File: config.mk
export PLATFORM = ihp-sg13g2
export DESIGN_NAME = dmem_arbiter
export DESIGN_NICKNAME = d
export VERILOG_FILES = /design/src/rtl/cpu_bus_pkg.sv /design/src/rtl/rr_pick2.sv /design/src/rtl/dmem_arbiter.sv
export SDC_FILE = /design/constraint.sdc
export NUM_CORES = 1
export LEC_CHECK = 0
export BUFFER_PORTS_ARGS = -buffer_cell sg13g2_buf_2
export CAP_MARGIN = 20
export CORE_ASPECT_RATIO = 0.8
export CORE_MARGIN = 20
export CORE_UTILIZATION = 47
export CTS_BUF_LIST = sg13g2_buf_2
export DETAILED_ROUTE_END_ITERATION = 8
export MAX_ROUTING_LAYER = Metal4
export PLACE_DENSITY = 0.95
export REMOVE_ABC_BUFFERS = 1
export SLEW_MARGIN = 20
export SYNTH_ARGS = -nofsm -noshare
export SYNTH_HDL_FRONTEND = slang
export SYNTH_SLANG_ARGS = --single-unit
File: constraint.sdc
create_clock -name clk -period 2.15 [get_ports clk]
set_input_delay 0.1075 -clock clk [delete_from_list [all_inputs] [get_ports clk]]
set_output_delay 0.1075 -clock clk [all_outputs]
set_load 0.1 [all_outputs]
File: src/rtl/cpu_bus_pkg.sv
// Shared CPU bus definitions: requester ids, arbiter states and bus widths
// (the widths are also used by the bus decoder).
package cpu_bus_pkg;

  localparam int unsigned BUS_ADDR_W = 32;
  localparam int unsigned BUS_DATA_W = 32;

  typedef enum logic {
    REQ_CPU = 1'b0,
    REQ_DMA = 1'b1
  } req_id_e;

  typedef enum logic {
    S_RR    = 1'b0,
    S_BURST = 1'b1
  } arb_state_e;

endpackage

File: src/rtl/rr_pick2.sv
// Two-way round-robin selector, purely combinational.
//   req[1:0] : request vector (bit 0 = CPU, bit 1 = DMA)
//   last     : 1 when DMA won the previous granted cycle
//   gnt_c    : one-hot grant (all zero when nothing requests)
module rr_pick2 (
  input  logic [1:0] req,
  input  logic       last,
  output logic [1:0] gnt_c
);

  // A lone requester wins; a tie goes to whoever did not win last.
  always_comb begin
    gnt_c = req;
    if (req == 2'b11) begin
      gnt_c = last ? 2'b01 : 2'b10;
    end
  end

endmodule

File: src/rtl/dmem_arbiter.sv
// Arbiter sharing the single-port data memory between the MEM stage (CPU)
// and the load/dump DMA port. One grant per cycle, 1-cycle read latency,
// bounded DMA burst lock.
//   clk, reset (async, active low)
//   cpu_*  : CPU request in, stall / read data / rvalid out
//   dma_*  : DMA request + lock in, grant / read data / rvalid out
//   mem_*  : memory strobe, write enable, address, data; mem_rdata back
module dmem_arbiter
  import cpu_bus_pkg::*;
#(
  parameter int unsigned ADDR_W    = BUS_ADDR_W,
  parameter int unsigned DATA_W    = BUS_DATA_W,
  parameter int unsigned MAX_BURST = 16
) (
  input  logic              clk,
  input  logic              reset,
  input  logic              cpu_req,
  input  logic              cpu_we,
  input  logic [ADDR_W-1:0] cpu_addr,
  input  logic [DATA_W-1:0] cpu_wdata,
  output logic              cpu_stall,
  output logic [DATA_W-1:0] cpu_rdata,
  output logic              cpu_rvalid,
  input  logic              dma_req,
  input  logic              dma_lock,
  input  logic              dma_we,
  input  logic [ADDR_W-1:0] dma_addr,
  input  logic [DATA_W-1:0] dma_wdata,
  output logic              dma_gnt,
  output logic [DATA_W-1:0] dma_rdata,
  output logic              dma_rvalid,
  output logic              mem_en,
  output logic              mem_we,
  output logic [ADDR_W-1:0] mem_addr,
  output logic [DATA_W-1:0] mem_wdata,
  input  logic [DATA_W-1:0] mem_rdata
);

  localparam int unsigned CNT_W = $clog2(MAX_BURST + 1);

  arb_state_e        state_q, state_d;
  logic [CNT_W-1:0]  count_q, count_d;
  req_id_e           last_q, last_d;
  logic              tag_vld_q, tag_vld_d;
  req_id_e           tag_id_q, tag_id_d;
  logic [DATA_W-1:0] cpu_rdata_q, cpu_rdata_d;
  logic [DATA_W-1:0] dma_rdata_q, dma_rdata_d;
  logic [1:0]        req_v;
  logic [1:0]        rr_gnt;
  logic [1:0]        win;

  // Requests are masked while reset is low so X inputs cannot leak through.
  assign req_v = {dma_req & reset, cpu_req & reset};

  rr_pick2 u_pick (
    .req   (req_v),
    .last  (last_q == REQ_DMA),
    .gnt_c (rr_gnt)
  );

  // Next state, burst counter and final winner.
  always_comb begin
    state_d = state_q;
    count_d = count_q;
    win     = rr_gnt;
    unique case (state_q)
      S_RR: begin
        if (win[1] && dma_lock) begin
          state_d = S_BURST;
          count_d = CNT_W'(1);
        end
      end
      S_BURST: begin
        if (!dma_lock || !req_v[1]) begin
          // Leaving the burst: this cycle falls back to round-robin.
          state_d = S_RR;
          count_d = '0;
        end else if (count_q < CNT_W'(MAX_BURST)) begin
          win     = 2'b10;
          count_d = count_q + CNT_W'(1);
        end else if (req_v[0]) begin
          // Budget spent: the CPU gets its one slot, burst continues.
          win     = 2'b01;
          count_d = '0;
        end else begin
          win = 2'b10;
        end
      end
      default: begin
        state_d = S_RR;
        count_d = '0;
      end
    endcase
  end

  // Memory port, handshakes, route tag and read-data capture.
  always_comb begin
    mem_en      = |win;
    mem_we      = (win[1] & dma_we) | (win[0] & cpu_we);
    mem_addr    = win[1] ? dma_addr : cpu_addr;
    mem_wdata   = win[1] ? dma_wdata : cpu_wdata;
    cpu_stall   = req_v[0] & ~win[0];
    dma_gnt     = req_v[1] & win[1];
    last_d      = last_q;
    if (|win) begin
      last_d = win[1] ? REQ_DMA : REQ_CPU;
    end
    tag_vld_d   = (|win) & ~mem_we;
    tag_id_d    = win[1] ? REQ_DMA : REQ_CPU;
    cpu_rvalid  = tag_vld_q && (tag_id_q == REQ_CPU);
    dma_rvalid  = tag_vld_q && (tag_id_q == REQ_DMA);
    // Read data passes through during the pulse and is held afterwards.
    cpu_rdata_d = cpu_rvalid ? mem_rdata : cpu_rdata_q;
    dma_rdata_d = dma_rvalid ? mem_rdata : dma_rdata_q;
    cpu_rdata   = cpu_rdata_d;
    dma_rdata   = dma_rdata_d;
  end

  always_ff @(posedge clk or negedge reset) begin
    if (!reset) begin
      state_q     <= S_RR;
      count_q     <= '0;
      last_q      <= REQ_DMA;
      tag_vld_q   <= 1'b0;
      tag_id_q    <= REQ_CPU;
      cpu_rdata_q <= '0;
      dma_rdata_q <= '0;
    end else begin
      state_q     <= state_d;
      count_q     <= count_d;
      last_q      <= last_d;
      tag_vld_q   <= tag_vld_d;
      tag_id_q    <= tag_id_d;
      cpu_rdata_q <= cpu_rdata_d;
      dma_rdata_q <= dma_rdata_d;
    end
  end

endmodule
==> results of run 1 <==
-- repair_timing --
| item | CTS | global route |
|---|---|---|
| endpoints found under the setup margin | 0 | 45 |
| endpoints found under the hold margin | 41 | 11 |
| resized for setup | 0 | 8 |
| hold buffers | 25 | 10 |
-- final timing paths --
path,end,slack [ps],cells past startpoint
worst max-delay path,mem_addr[15],110,7
worst min-delay path,last_q,70,3
worst max register to register,tag_vld_q,840,5
worst min register to register,count_q[1],320,2
max in group asynchronous,count_q[2],970,5
min in group asynchronous,dma_rdata_q[13],400,2
-- cells in the final DEF, fill, tap and decap left out --
| master | instances |
|---|---|
| buf_2 | 259 |
| nor3_1 | 5 |
| mux2_1 | 122 |
| inv_1 | 16 |
| nor2_1 | 5 |
| dfrbpq_2 | 1 |
| nand2_1 | 5 |
| nand4_1 | 4 |
| a22oi_1 | 3 |
| o21ai_1 | 7 |
| and3_2 | 2 |
| and2_1 | 1 |
| a21oi_1 | 7 |
| dlygate4sd3_1 | 35 |
| mux2_2 | 6 |
| buf_16 | 64 |
| dfrbpq_1 | 72 |
| and3_1 | 1 |
| a21oi_2 | 1 |
| nand2b_1 | 4 |
| nand3_1 | 3 |
| buf_1 | 26 |
-- state kept, by name, summed over array words and instances (netlist names) --
signal,cells
tag_vld_q,1
count_q,5
state_q,1
dma_rdata_q,32
last_q,1
tag_id_q,1
cpu_rdata_q,32
-- kinds of logic after synthesis --
kind of cell | share of synthesized area [%]
AOI/OAI and AO/OA | 2.57
muxes | 34.5
and+or+nand+nor | 4.02
DFF | 52.8
buffers and inverters | 6.14
-- power breakdown --
group / switching, mW / total (mW) / internal (mW)
combinational: 2.12 / 3.04 / 0.919
sequential: 0.0845 / 2.38 / 2.30
clock: 0.317 / 0.481 / 0.164
-- routing by layer --
| layer | up-vias | GRT usage, % | wire length [µm] |
|---|---|---|---|
| Metal3 | 222 | 25.6 | 15100 |
| Metal2 | 2104 | 35.5 | 14800 |
| Metal4 | 0 | 0.107 | 1570 |
| Metal1 | 1787 | - | - |
| Metal5 | - | - | 0 |
-- final cells by class --
type | count | area share [%]
repair buffers | 367 | 47.0
flip-flops and latches | 73 | 28.7
multi-input cells | 176 | 22.3
clock buffers | 17 | 1.24
inverters | 9 | 0.393
clock inverters | 7 | 0.306
-- worst reg2reg max path, stage by stage (launching register included) --
cell           delay (ps)
dfrbpq_2              260
a21oi_2               100
o21ai_1               190
nand4_1               160
o21ai_1                80
dlygate4sd3_1         390
-- metrics by stage --
stage          area [µm²]  cells
2_1_floorplan        6400    258
3_3_place_gp        11700    590
3_5_place_dp        11700    590
4_1_cts             12300    639
5_1_grt             12500    649
6_report            12500    649
==> impl_metrics.csv, run 1 <==
group,metric,value,unit
finish,multi_input_area,2780,µm²
timing,hold_violations,0,
detailed_routing,drtAntennaViolNets,0,
detailed_routing,drt_iter0_drc,291,
clock_network,cts.path.max_buffers,2,
hold_path,hp-start,"cpu_req",
synth,yosysTopAreaCellShare,52.8,%
worst_setup_path,start_kind,"flop",
detailed_routing,drt-vias-per-instance,6.34,
placed_design,io_buffers,300,
timing,fin_ws,113,ps
detailed_routing,wl,31.4,mm
timing,drv_slew,0,
floorplan,coreArea,13700,µm²
finish,drive_gt1_share,51.3,%
synth,synth.most_common_cell,"mux2_1",
synth,synth_area_per_cell,24.6,µm²
detailed_routing,dr.pass1.iters,4,
grt,grt_pass1_vias,4121,
worst_setup_path,cp.required,2040,ps
timing,skew,15.4,ps
placed_design,gp_congestion,0.972,
worst_setup_path,path_class,"reg2out",
worst_setup_path,setup.worst_path.start,"state_q",
floorplan,num_tap_cells,0,
power_and_ir_drop,power_leakage,271,nW
floorplan,io_pins,301,
worst_setup_path,crit_fanout,8,
hold_path,hp-class,"in2reg",
clock_network,cts_buffers,17,
floorplan,dieArea,25700,µm²
timing,worst_slew_pin_slew,356,ps
finish,fin_util,91.1,%
finish,num_antenna_cells,0,
worst_setup_path,crit_path_end_kind,"output port",
worst_setup_path,cp_slowest_cell,"dfrbpq_2",
timing,slew_headroom,85.8,%
clock_network,root_buffer,"buf_2",
power_and_ir_drop,pwr_density_cell,473,nW/µm²
floorplan,die-width,174,µm
floorplan,die-height,147,µm
grt,grt_max_degree,17,
finish,nets,811,
timing,fin_crit,2040,ps
floorplan,initial_utilization,49.5,%
timing,whs,70.3,ps
floorplan,row_count,27,
outcome,status,"finished with violations",
timing,tns,0,ps
grt,grt_use_total,20.9,%
worst_setup_path,arrival,1930,ps
outcome,violations,"max-fanout violations",
detailed_routing,drc_errors,0,
synth,synthTopCellsByCount,"mux2_1, dfrbpq_1, inv_1",
synth,synth_top_area_cell,"dfrbpq_1",
clock_network,clk_latency,330,ps
timing,setup_violations,0,
synth,netlist_area,6770,µm²
grt,grt-ovfl-total,0,
worst_setup_path,path_delay_family,"buffers and inverters",
clock_network,cts_sinks,73,
synth,synth_seq_cells,73,
run,cap_violations,0,
finish,fillers,259,
detailed_routing,wire_per_inst,48.4,µm
placed_design,dp_hpwl,24.6,mm
synth,synth-main-ff-cell,"dfrbpq_1",
worst_setup_path,path_cells,"a21oi_2, o21ai_1, and3_2, buf_1, buf_2, mux2_1, buf_16",
synth,yosysUniqueCellTypes,21,
clock_network,cts_setup_buffers,0,
clock_network,cts_tree,"built",
detailed_routing,vias,4113,
worst_setup_path,crit_path_max_incr_delay,260,ps
finish,regArea,3580,µm²
grt,antenna_found_initial,0,
synth,synth_seq_area_share,52.8,%
power_and_ir_drop,max-vdd-ir-drop,0.00523,V
finish,areaGrowthSynthToFinish,84.0,%
synth,ys_warn_count,1,
worst_setup_path,crit_buf_inv,3,
worst_setup_path,worstReg2RegStart,"state_q",
grt,grt_pass1_wl,40.4,mm
synth,synth.area.top_cells,"dfrbpq_1, mux2_1, buf_16",
placed_design,dp_slack,375,ps
timing,max_freq,491,MHz
clock_network,cts.htree.levels,4,
timing,rsz0062_at_grt,"no",
power_and_ir_drop,finalPower,5.90,mW
timing,fin_crit_sh,94.8,%
synth,synth_cells,275,
clock_network,clk_pin_slew,70,ps
timing,fanout_violations,1,
No activity file was read; power rests on OpenSTA's default activity.
==> run 2: changes to the inputs <==
CORE_UTILIZATION = 40   (was 47)
PLACE_DENSITY = 0.88   (was 0.95)
==> run 2 against run 1 <==
Against the previous run: the flow still finishes with violations (max-fanout violations); first-iteration DRC count down 9.3%; critical path depth unchanged; sequential share of layout area is 1.2 points higher; via count is 10% lower; maximum frequency increased by 0.40%; count of clock-buffer cells in the layout is the same; critical endpoint is now mem_wdata[18]; largest cell class unchanged; highest routed layer unchanged.
==> impl_metrics.csv, run 2 (synthesized netlist as in run 1, its figures left out) <==
group,metric,value,unit
clock_network,cts.path.max_buffers,2,
finish,drive_gt1_share,50.8,%
worst_setup_path,setup.worst_path.start,"state_q",
clock_network,cts_setup_buffers,0,
timing,skew,4.80,ps
placed_design,dp_hpwl,22.1,mm
power_and_ir_drop,power_leakage,446,nW
floorplan,io_pins,301,
detailed_routing,drt-vias-per-instance,5.66,
finish,top_regs,"cpu_rdata_q (32), dma_rdata_q (32), count_q (5)",
worst_setup_path,start_kind,"flop",
hold_path,hold-path-cell-count,4,
placed_design,io_buffers,300,
outcome,violations,"max-fanout violations",
finish,fin_util,72.7,%
detailed_routing,dr.pass1.iters,4,
finish,final_cell_mix,"buf_2, mux2_1, dfrbpq_1, buf_16, dlygate4sd3_1",
detailed_routing,drc_errors,0,
power_and_ir_drop,pwr-share-comb,50.8,%
clock_network,clk_pin_slew,60,ps
worst_setup_path,reg2reg_slack,710,ps
power_and_ir_drop,internal_power,3.31,mW
worst_setup_path,r2r_end,"last_q",
finish,num_antenna_cells,0,
clock_network,cts_tree,"built",
floorplan,die-height,156,µm
placed_design,gp_congestion,0.965,
worst_setup_path,crit_path_end_kind,"output port",
grt,grt-ovfl-total,0,
timing,max_freq,493,MHz
detailed_routing,wire_per_inst,41.0,µm
placed_design,placed_area,11200,µm²
power_and_ir_drop,clkPwrFrac,7.9,%
run,cap_violations,0,
floorplan,num_tap_cells,0,
timing,drv_slew,0,
hold_path,hp-start,"dma_req",
detailed_routing,wl,26.8,mm
timing,rsz0062_at_grt,"no",
worst_setup_path,worstReg2RegStart,"state_q",
timing,fin_crit_sh,94.4,%
worst_setup_path,arrival,1920,ps
floorplan,die-width,185,µm
timing,slew_headroom,87.8,%
finish,nets,815,
worst_setup_path,crit_fanout,8,
finish,final_common_cell,"buf_2",
clock_network,cts.htree.levels,4,
worst_setup_path,cp.required,2040,ps
finish,stdcell_area,12000,µm²
floorplan,coreArea,16400,µm²
placed_design,dp.cells,592,
clock_network,root_buffer,"buf_2",
detailed_routing,vias,3698,
grt,antenna_found_initial,0,
timing,worst_slew_pin_slew,306,ps
finish,areaGrowthSynthToFinish,76.6,%
power_and_ir_drop,seq_power_share,41.3,%
detailed_routing,drtAntennaViolNets,0,
hold_path,hp-class,"in2reg",
detailed_routing,drt_iter0_drc,264,
grt,grt_use_total,16.6,%
grt,grt_pass1_wl,35.9,mm
worst_setup_path,worstRegToRegCells,7,
power_and_ir_drop,finalPower,5.74,mW
timing,fanout_violations,1,
finish,instances_no_fill,653,
timing,tns,0,ps
outcome,status,"finished with violations",
timing,hold_violations,0,
floorplan,initial_utilization,41.2,%
timing,whs,128,ps
floorplan,dieArea,29000,µm²
timing,fin_crit,2030,ps
power_and_ir_drop,p_sw,2.43,mW
clock_network,clk_latency,320,ps
worst_setup_path,cp-endpoint,"mem_wdata[18]",
floorplan,row_count,30,
placed_design,dp_slack,396,ps
grt,grt_max_degree,17,
power_and_ir_drop,max-vdd-ir-drop,0.00302,V
timing,fin_ws,121,ps
clock_network,cts_sinks,73,
worst_setup_path,path_class,"reg2out",
power_and_ir_drop,switching_share,42.3,%
grt,grt_pass1_vias,3873,
power_and_ir_drop,pwr_density_cell,480,nW/µm²
timing,setup_violations,0,
clock_network,cts_buffers,17,
==> run 2: cell types whose count changed in the layout (fill, tap and decap cells not counted), sizes merged <==
| cell | before | now |
|---|---|---|
| buf | 349 | 351 |
| dlygate4sd3 | 35 | 37 |
==> run 2: power by group through the flow <==
stage	Combinational (mW)	Clock [mW]	Sequential, mW
detailed placement	2.85	0	2.40
global placement	2.81	0	2.39
global route	2.99	0.513	2.39
floorplan	2.02	0	2.38
CTS	2.90	0.457	2.37
finish	2.91	0.454	2.37
==> run 2: layout make-up <==
class | instances | area [µm²]
clock buffers | 17 | 154
clock inverters | 7 | 38.1
fillers | 586 | 4480
inverters | 9 | 49.0
multi-input cells | 176 | 2780
flip-flops and latches | 73 | 3580
repair buffers | 371 | 5360
==> run 2: worst min path at each step <==
stage                     slack (ps)         endpoint
after global routing             100          state_q
after floorplan                  200       count_q[0]
after detailed placement         290       count_q[4]
after global placement           280       count_q[1]
final                            130          state_q
after CTS                        0.6  cpu_rdata_q[16]
==> run 2: worst max-delay path: stages, from the launching register on <==
cell      delay, ps
dfrbpq_1        280
a21oi_2         120
o21ai_1         190
and3_2          270
buf_2           170
buf_2           190
mux2_1          260
buf_16          120
==> run 2: per-layer routing <==
| layer | wire [µm] | part of all wire (%) | GRT usage [%] |
|---|---|---|---|
| Metal2 | 12700 | 48 | 27.2 |
| Metal4 | 637 | 2.4 | 0.473 |
| Metal3 | 13400 | 50 | 20.9 |
| Metal5 | 0 | 0 | - |
==> run 2: timing repair <==
| item | CTS | global route |
|---|---|---|
| hold buffers | 29 | 8 |
| endpoints found under the setup margin | 0 | 29 |
| gates resized for setup | 0 | 3 |
| hold endpoints to repair | 41 | 16 |
==> run 3: changes to the inputs <==
SETUP_SLACK_MARGIN = 0.2   (was default)
SLEW_MARGIN = default   (was 20)
clock period = 2.1 ns   (was 2.15 ns; I/O delays follow)
==> run 3 against run 2 <==
Against the previous run: largest cell class unchanged; die area unchanged; the run still ends with max-fanout violations unresolved; utilization increased by 1.7 points; hold slack got worse by 39 ps; critical path type is now in2out; sequential cell count unchanged; count of clock-buffer cells in the layout unchanged.
==> impl_metrics.csv, run 3 (synthesized netlist as in run 1, its figures left out) <==
group,metric,value,unit
grt,antenna_found_initial,0,
worst_setup_path,path_delay_family,"buffers and inverters",
finish,regArea,3580,µm²
floorplan,initial_utilization,41.2,%
grt,gr-usage-metal2,27.9,%
power_and_ir_drop,power_leakage,433,nW
timing,setup_violations,0,
timing,skew,11.8,ps
worst_setup_path,path_class,"in2out",
finish,final_cell_mix,"buf_2, mux2_1, dfrbpq_1, buf_16, dlygate4sd3_1",
finish,fillers,579,
outcome,violations,"max-fanout violations",
grt,grt_pass1_wl,37.8,mm
detailed_routing,dr_wl_metal3,14.2,mm
placed_design,dp_hpwl,22.7,mm
detailed_routing,drt-vias-per-instance,5.98,
floorplan,num_tap_cells,0,
finish,areaGrowthSynthToFinish,80.6,%
timing,hold_violations,0,
worst_setup_path,cp.required,2000,ps
finish,num_antenna_cells,0,
detailed_routing,vias,3920,
grt,grt_pass1_vias,4082,
floorplan,die-height,156,µm
grt,grt_max_degree,17,
grt,metal3_usage,22.2,%
detailed_routing,wl_metal2,13.3,mm
detailed_routing,drtAntennaViolNets,0,
placed_design,gp_congestion,0.994,
worst_setup_path,cp_slowest_cell,"dlygate4sd3_1",
grt,grt-ovfl-total,0,
grt,metal4_usage,0.741,%
floorplan,coreArea,16400,µm²
worst_setup_path,arrival,1760,ps
timing,fanout_violations,1,
detailed_routing,drc_errors,0,
worst_setup_path,path_cells,"dlygate4sd3_1, buf_2, and3_2, o21ai_1, and3_2, buf_4, buf_2, mux2_1, buf_16",
floorplan,io_pins,301,
power_and_ir_drop,clkPwrFrac,7.9,%
clock_network,cts.path.max_buffers,2,
power_and_ir_drop,finalPower,5.94,mW
worst_setup_path,crit_path_max_incr_delay,390,ps
power_and_ir_drop,internal_power,3.42,mW
floorplan,die-width,185,µm
clock_network,cts_buffers,17,
finish,nets,818,
power_and_ir_drop,p_sw,2.51,mW
clock_network,cts_tree,"built",
timing,max_freq,536,MHz
detailed_routing,wl,28.8,mm
timing,tns,0,ps
power_and_ir_drop,switching_share,42.3,%
placed_design,dp.cells,591,
detailed_routing,dr.pass1.iters,4,
timing,worst_slew_pin_slew,352,ps
finish,final_common_cell,"buf_2",
clock_network,clk_latency,320,ps
detailed_routing,wl_metal4,1.34,mm
outcome,status,"finished with violations",
placed_design,placed_area,11400,µm²
detailed_routing,drt_iter0_drc,304,
finish,instances_no_fill,656,
grt,grt_use_total,17.4,%
timing,fin_crit,1870,ps
placed_design,io_buffers,300,
timing,rsz0062_at_grt,"yes",
power_and_ir_drop,pwr_density_cell,485,nW/µm²
finish,top_regs,"cpu_rdata_q (32), dma_rdata_q (32), count_q (5)",
floorplan,dieArea,29000,µm²
timing,drv_slew,0,
grt,grt.busiest_layer,"Metal2",
timing,fin_crit_sh,88.9,%
clock_network,clk_pin_slew,60,ps
worst_setup_path,crit_path_end_kind,"output port",
finish,stdcell_area,12200,µm²
worst_setup_path,start_kind,"input port",
floorplan,row_count,30,
finish,multi_input_area,2780,µm²
power_and_ir_drop,seq_power_share,40.9,%
power_and_ir_drop,pwr-share-comb,51.1,%
finish,drive_gt1_share,51.4,%
clock_network,cts_sinks,73,
timing,slew_headroom,86.0,%
detailed_routing,wire_per_inst,43.9,µm
worst_setup_path,crit_fanout,8,
hold_path,hp-class,"in2reg",
timing,whs,89.4,ps
run,cap_violations,0,
worst_setup_path,crit_buf_inv,5,
clock_network,root_buffer,"buf_2",
power_and_ir_drop,max-vdd-ir-drop,0.00478,V
clock_network,cts.htree.levels,4,
-- run 3: cell types whose count changed in the layout (fill, tap and decap cells not counted), sizes merged --
cell / delta
buf: +4
dlygate4sd3: -1
-- run 3: per-layer routing --
| layer | vias to the layer above | part of all wire (%) |
|---|---|---|
| Metal3 | 211 | 49 |
| Metal5 | - | 0 |
| Metal4 | 0 | 4.6 |
| Metal2 | 1906 | 46 |
| Metal1 | 1803 | - |
-- run 3: worst paths after layout --
| check | from | to | slack, ps | depth (start not counted) |
|---|---|---|---|---|
| max reg2reg | state_q | tag_vld_q | 660 | 6 |
| min | cpu_req | last_q | 90 | 3 |
| min in group asynchronous | reset | dma_rdata_q[12] | 410 | 2 |
| min reg2reg | count_q[3] | count_q[3] | 320 | 2 |
| max | dma_lock | mem_addr[30] | 230 | 9 |
| max in group asynchronous | reset | cpu_rdata_q[27] | 600 | 7 |
-- run 3: through the flow --
stage	setup slack, ps	util [%]
after floorplan	-428	-
after global placement	472	69.1
after detailed placement	348	69.1
after CTS	275	74.0
after global routing	175	74.4
final	234	74.4
-- run 3: worst min-delay path: stages --
cell and delay (ps):
buf_2 100, a21oi_1 110, nor2_1 50
-- run 3: power groups by stage --
stage	clock, mW	combinational (mW)	sequential, mW
after global placement	0	2.91	2.44
after CTS	0.486	3.01	2.43
after global routing	0.540	3.11	2.45
after floorplan	0	2.07	2.44
after detailed placement	0	2.96	2.46
final	0.471	3.03	2.43
-- run 3: repair_timing --
item                       4_1_cts  5_1_grt
setup endpoints to repair       54       49
gates resized for setup          9        9
pin swaps                        2        0
hold buffers                    35        1
setup buffers                    3        2
hold endpoints to repair        58        2
-- run 3: final cells by class --
type,count,share of cell area [%]
repair buffers,374,46.0
multi-input cells,176,22.7
clock inverters,7,0.312
clock buffers,17,1.26
inverters,9,0.401
flip-flops and latches,73,29.3
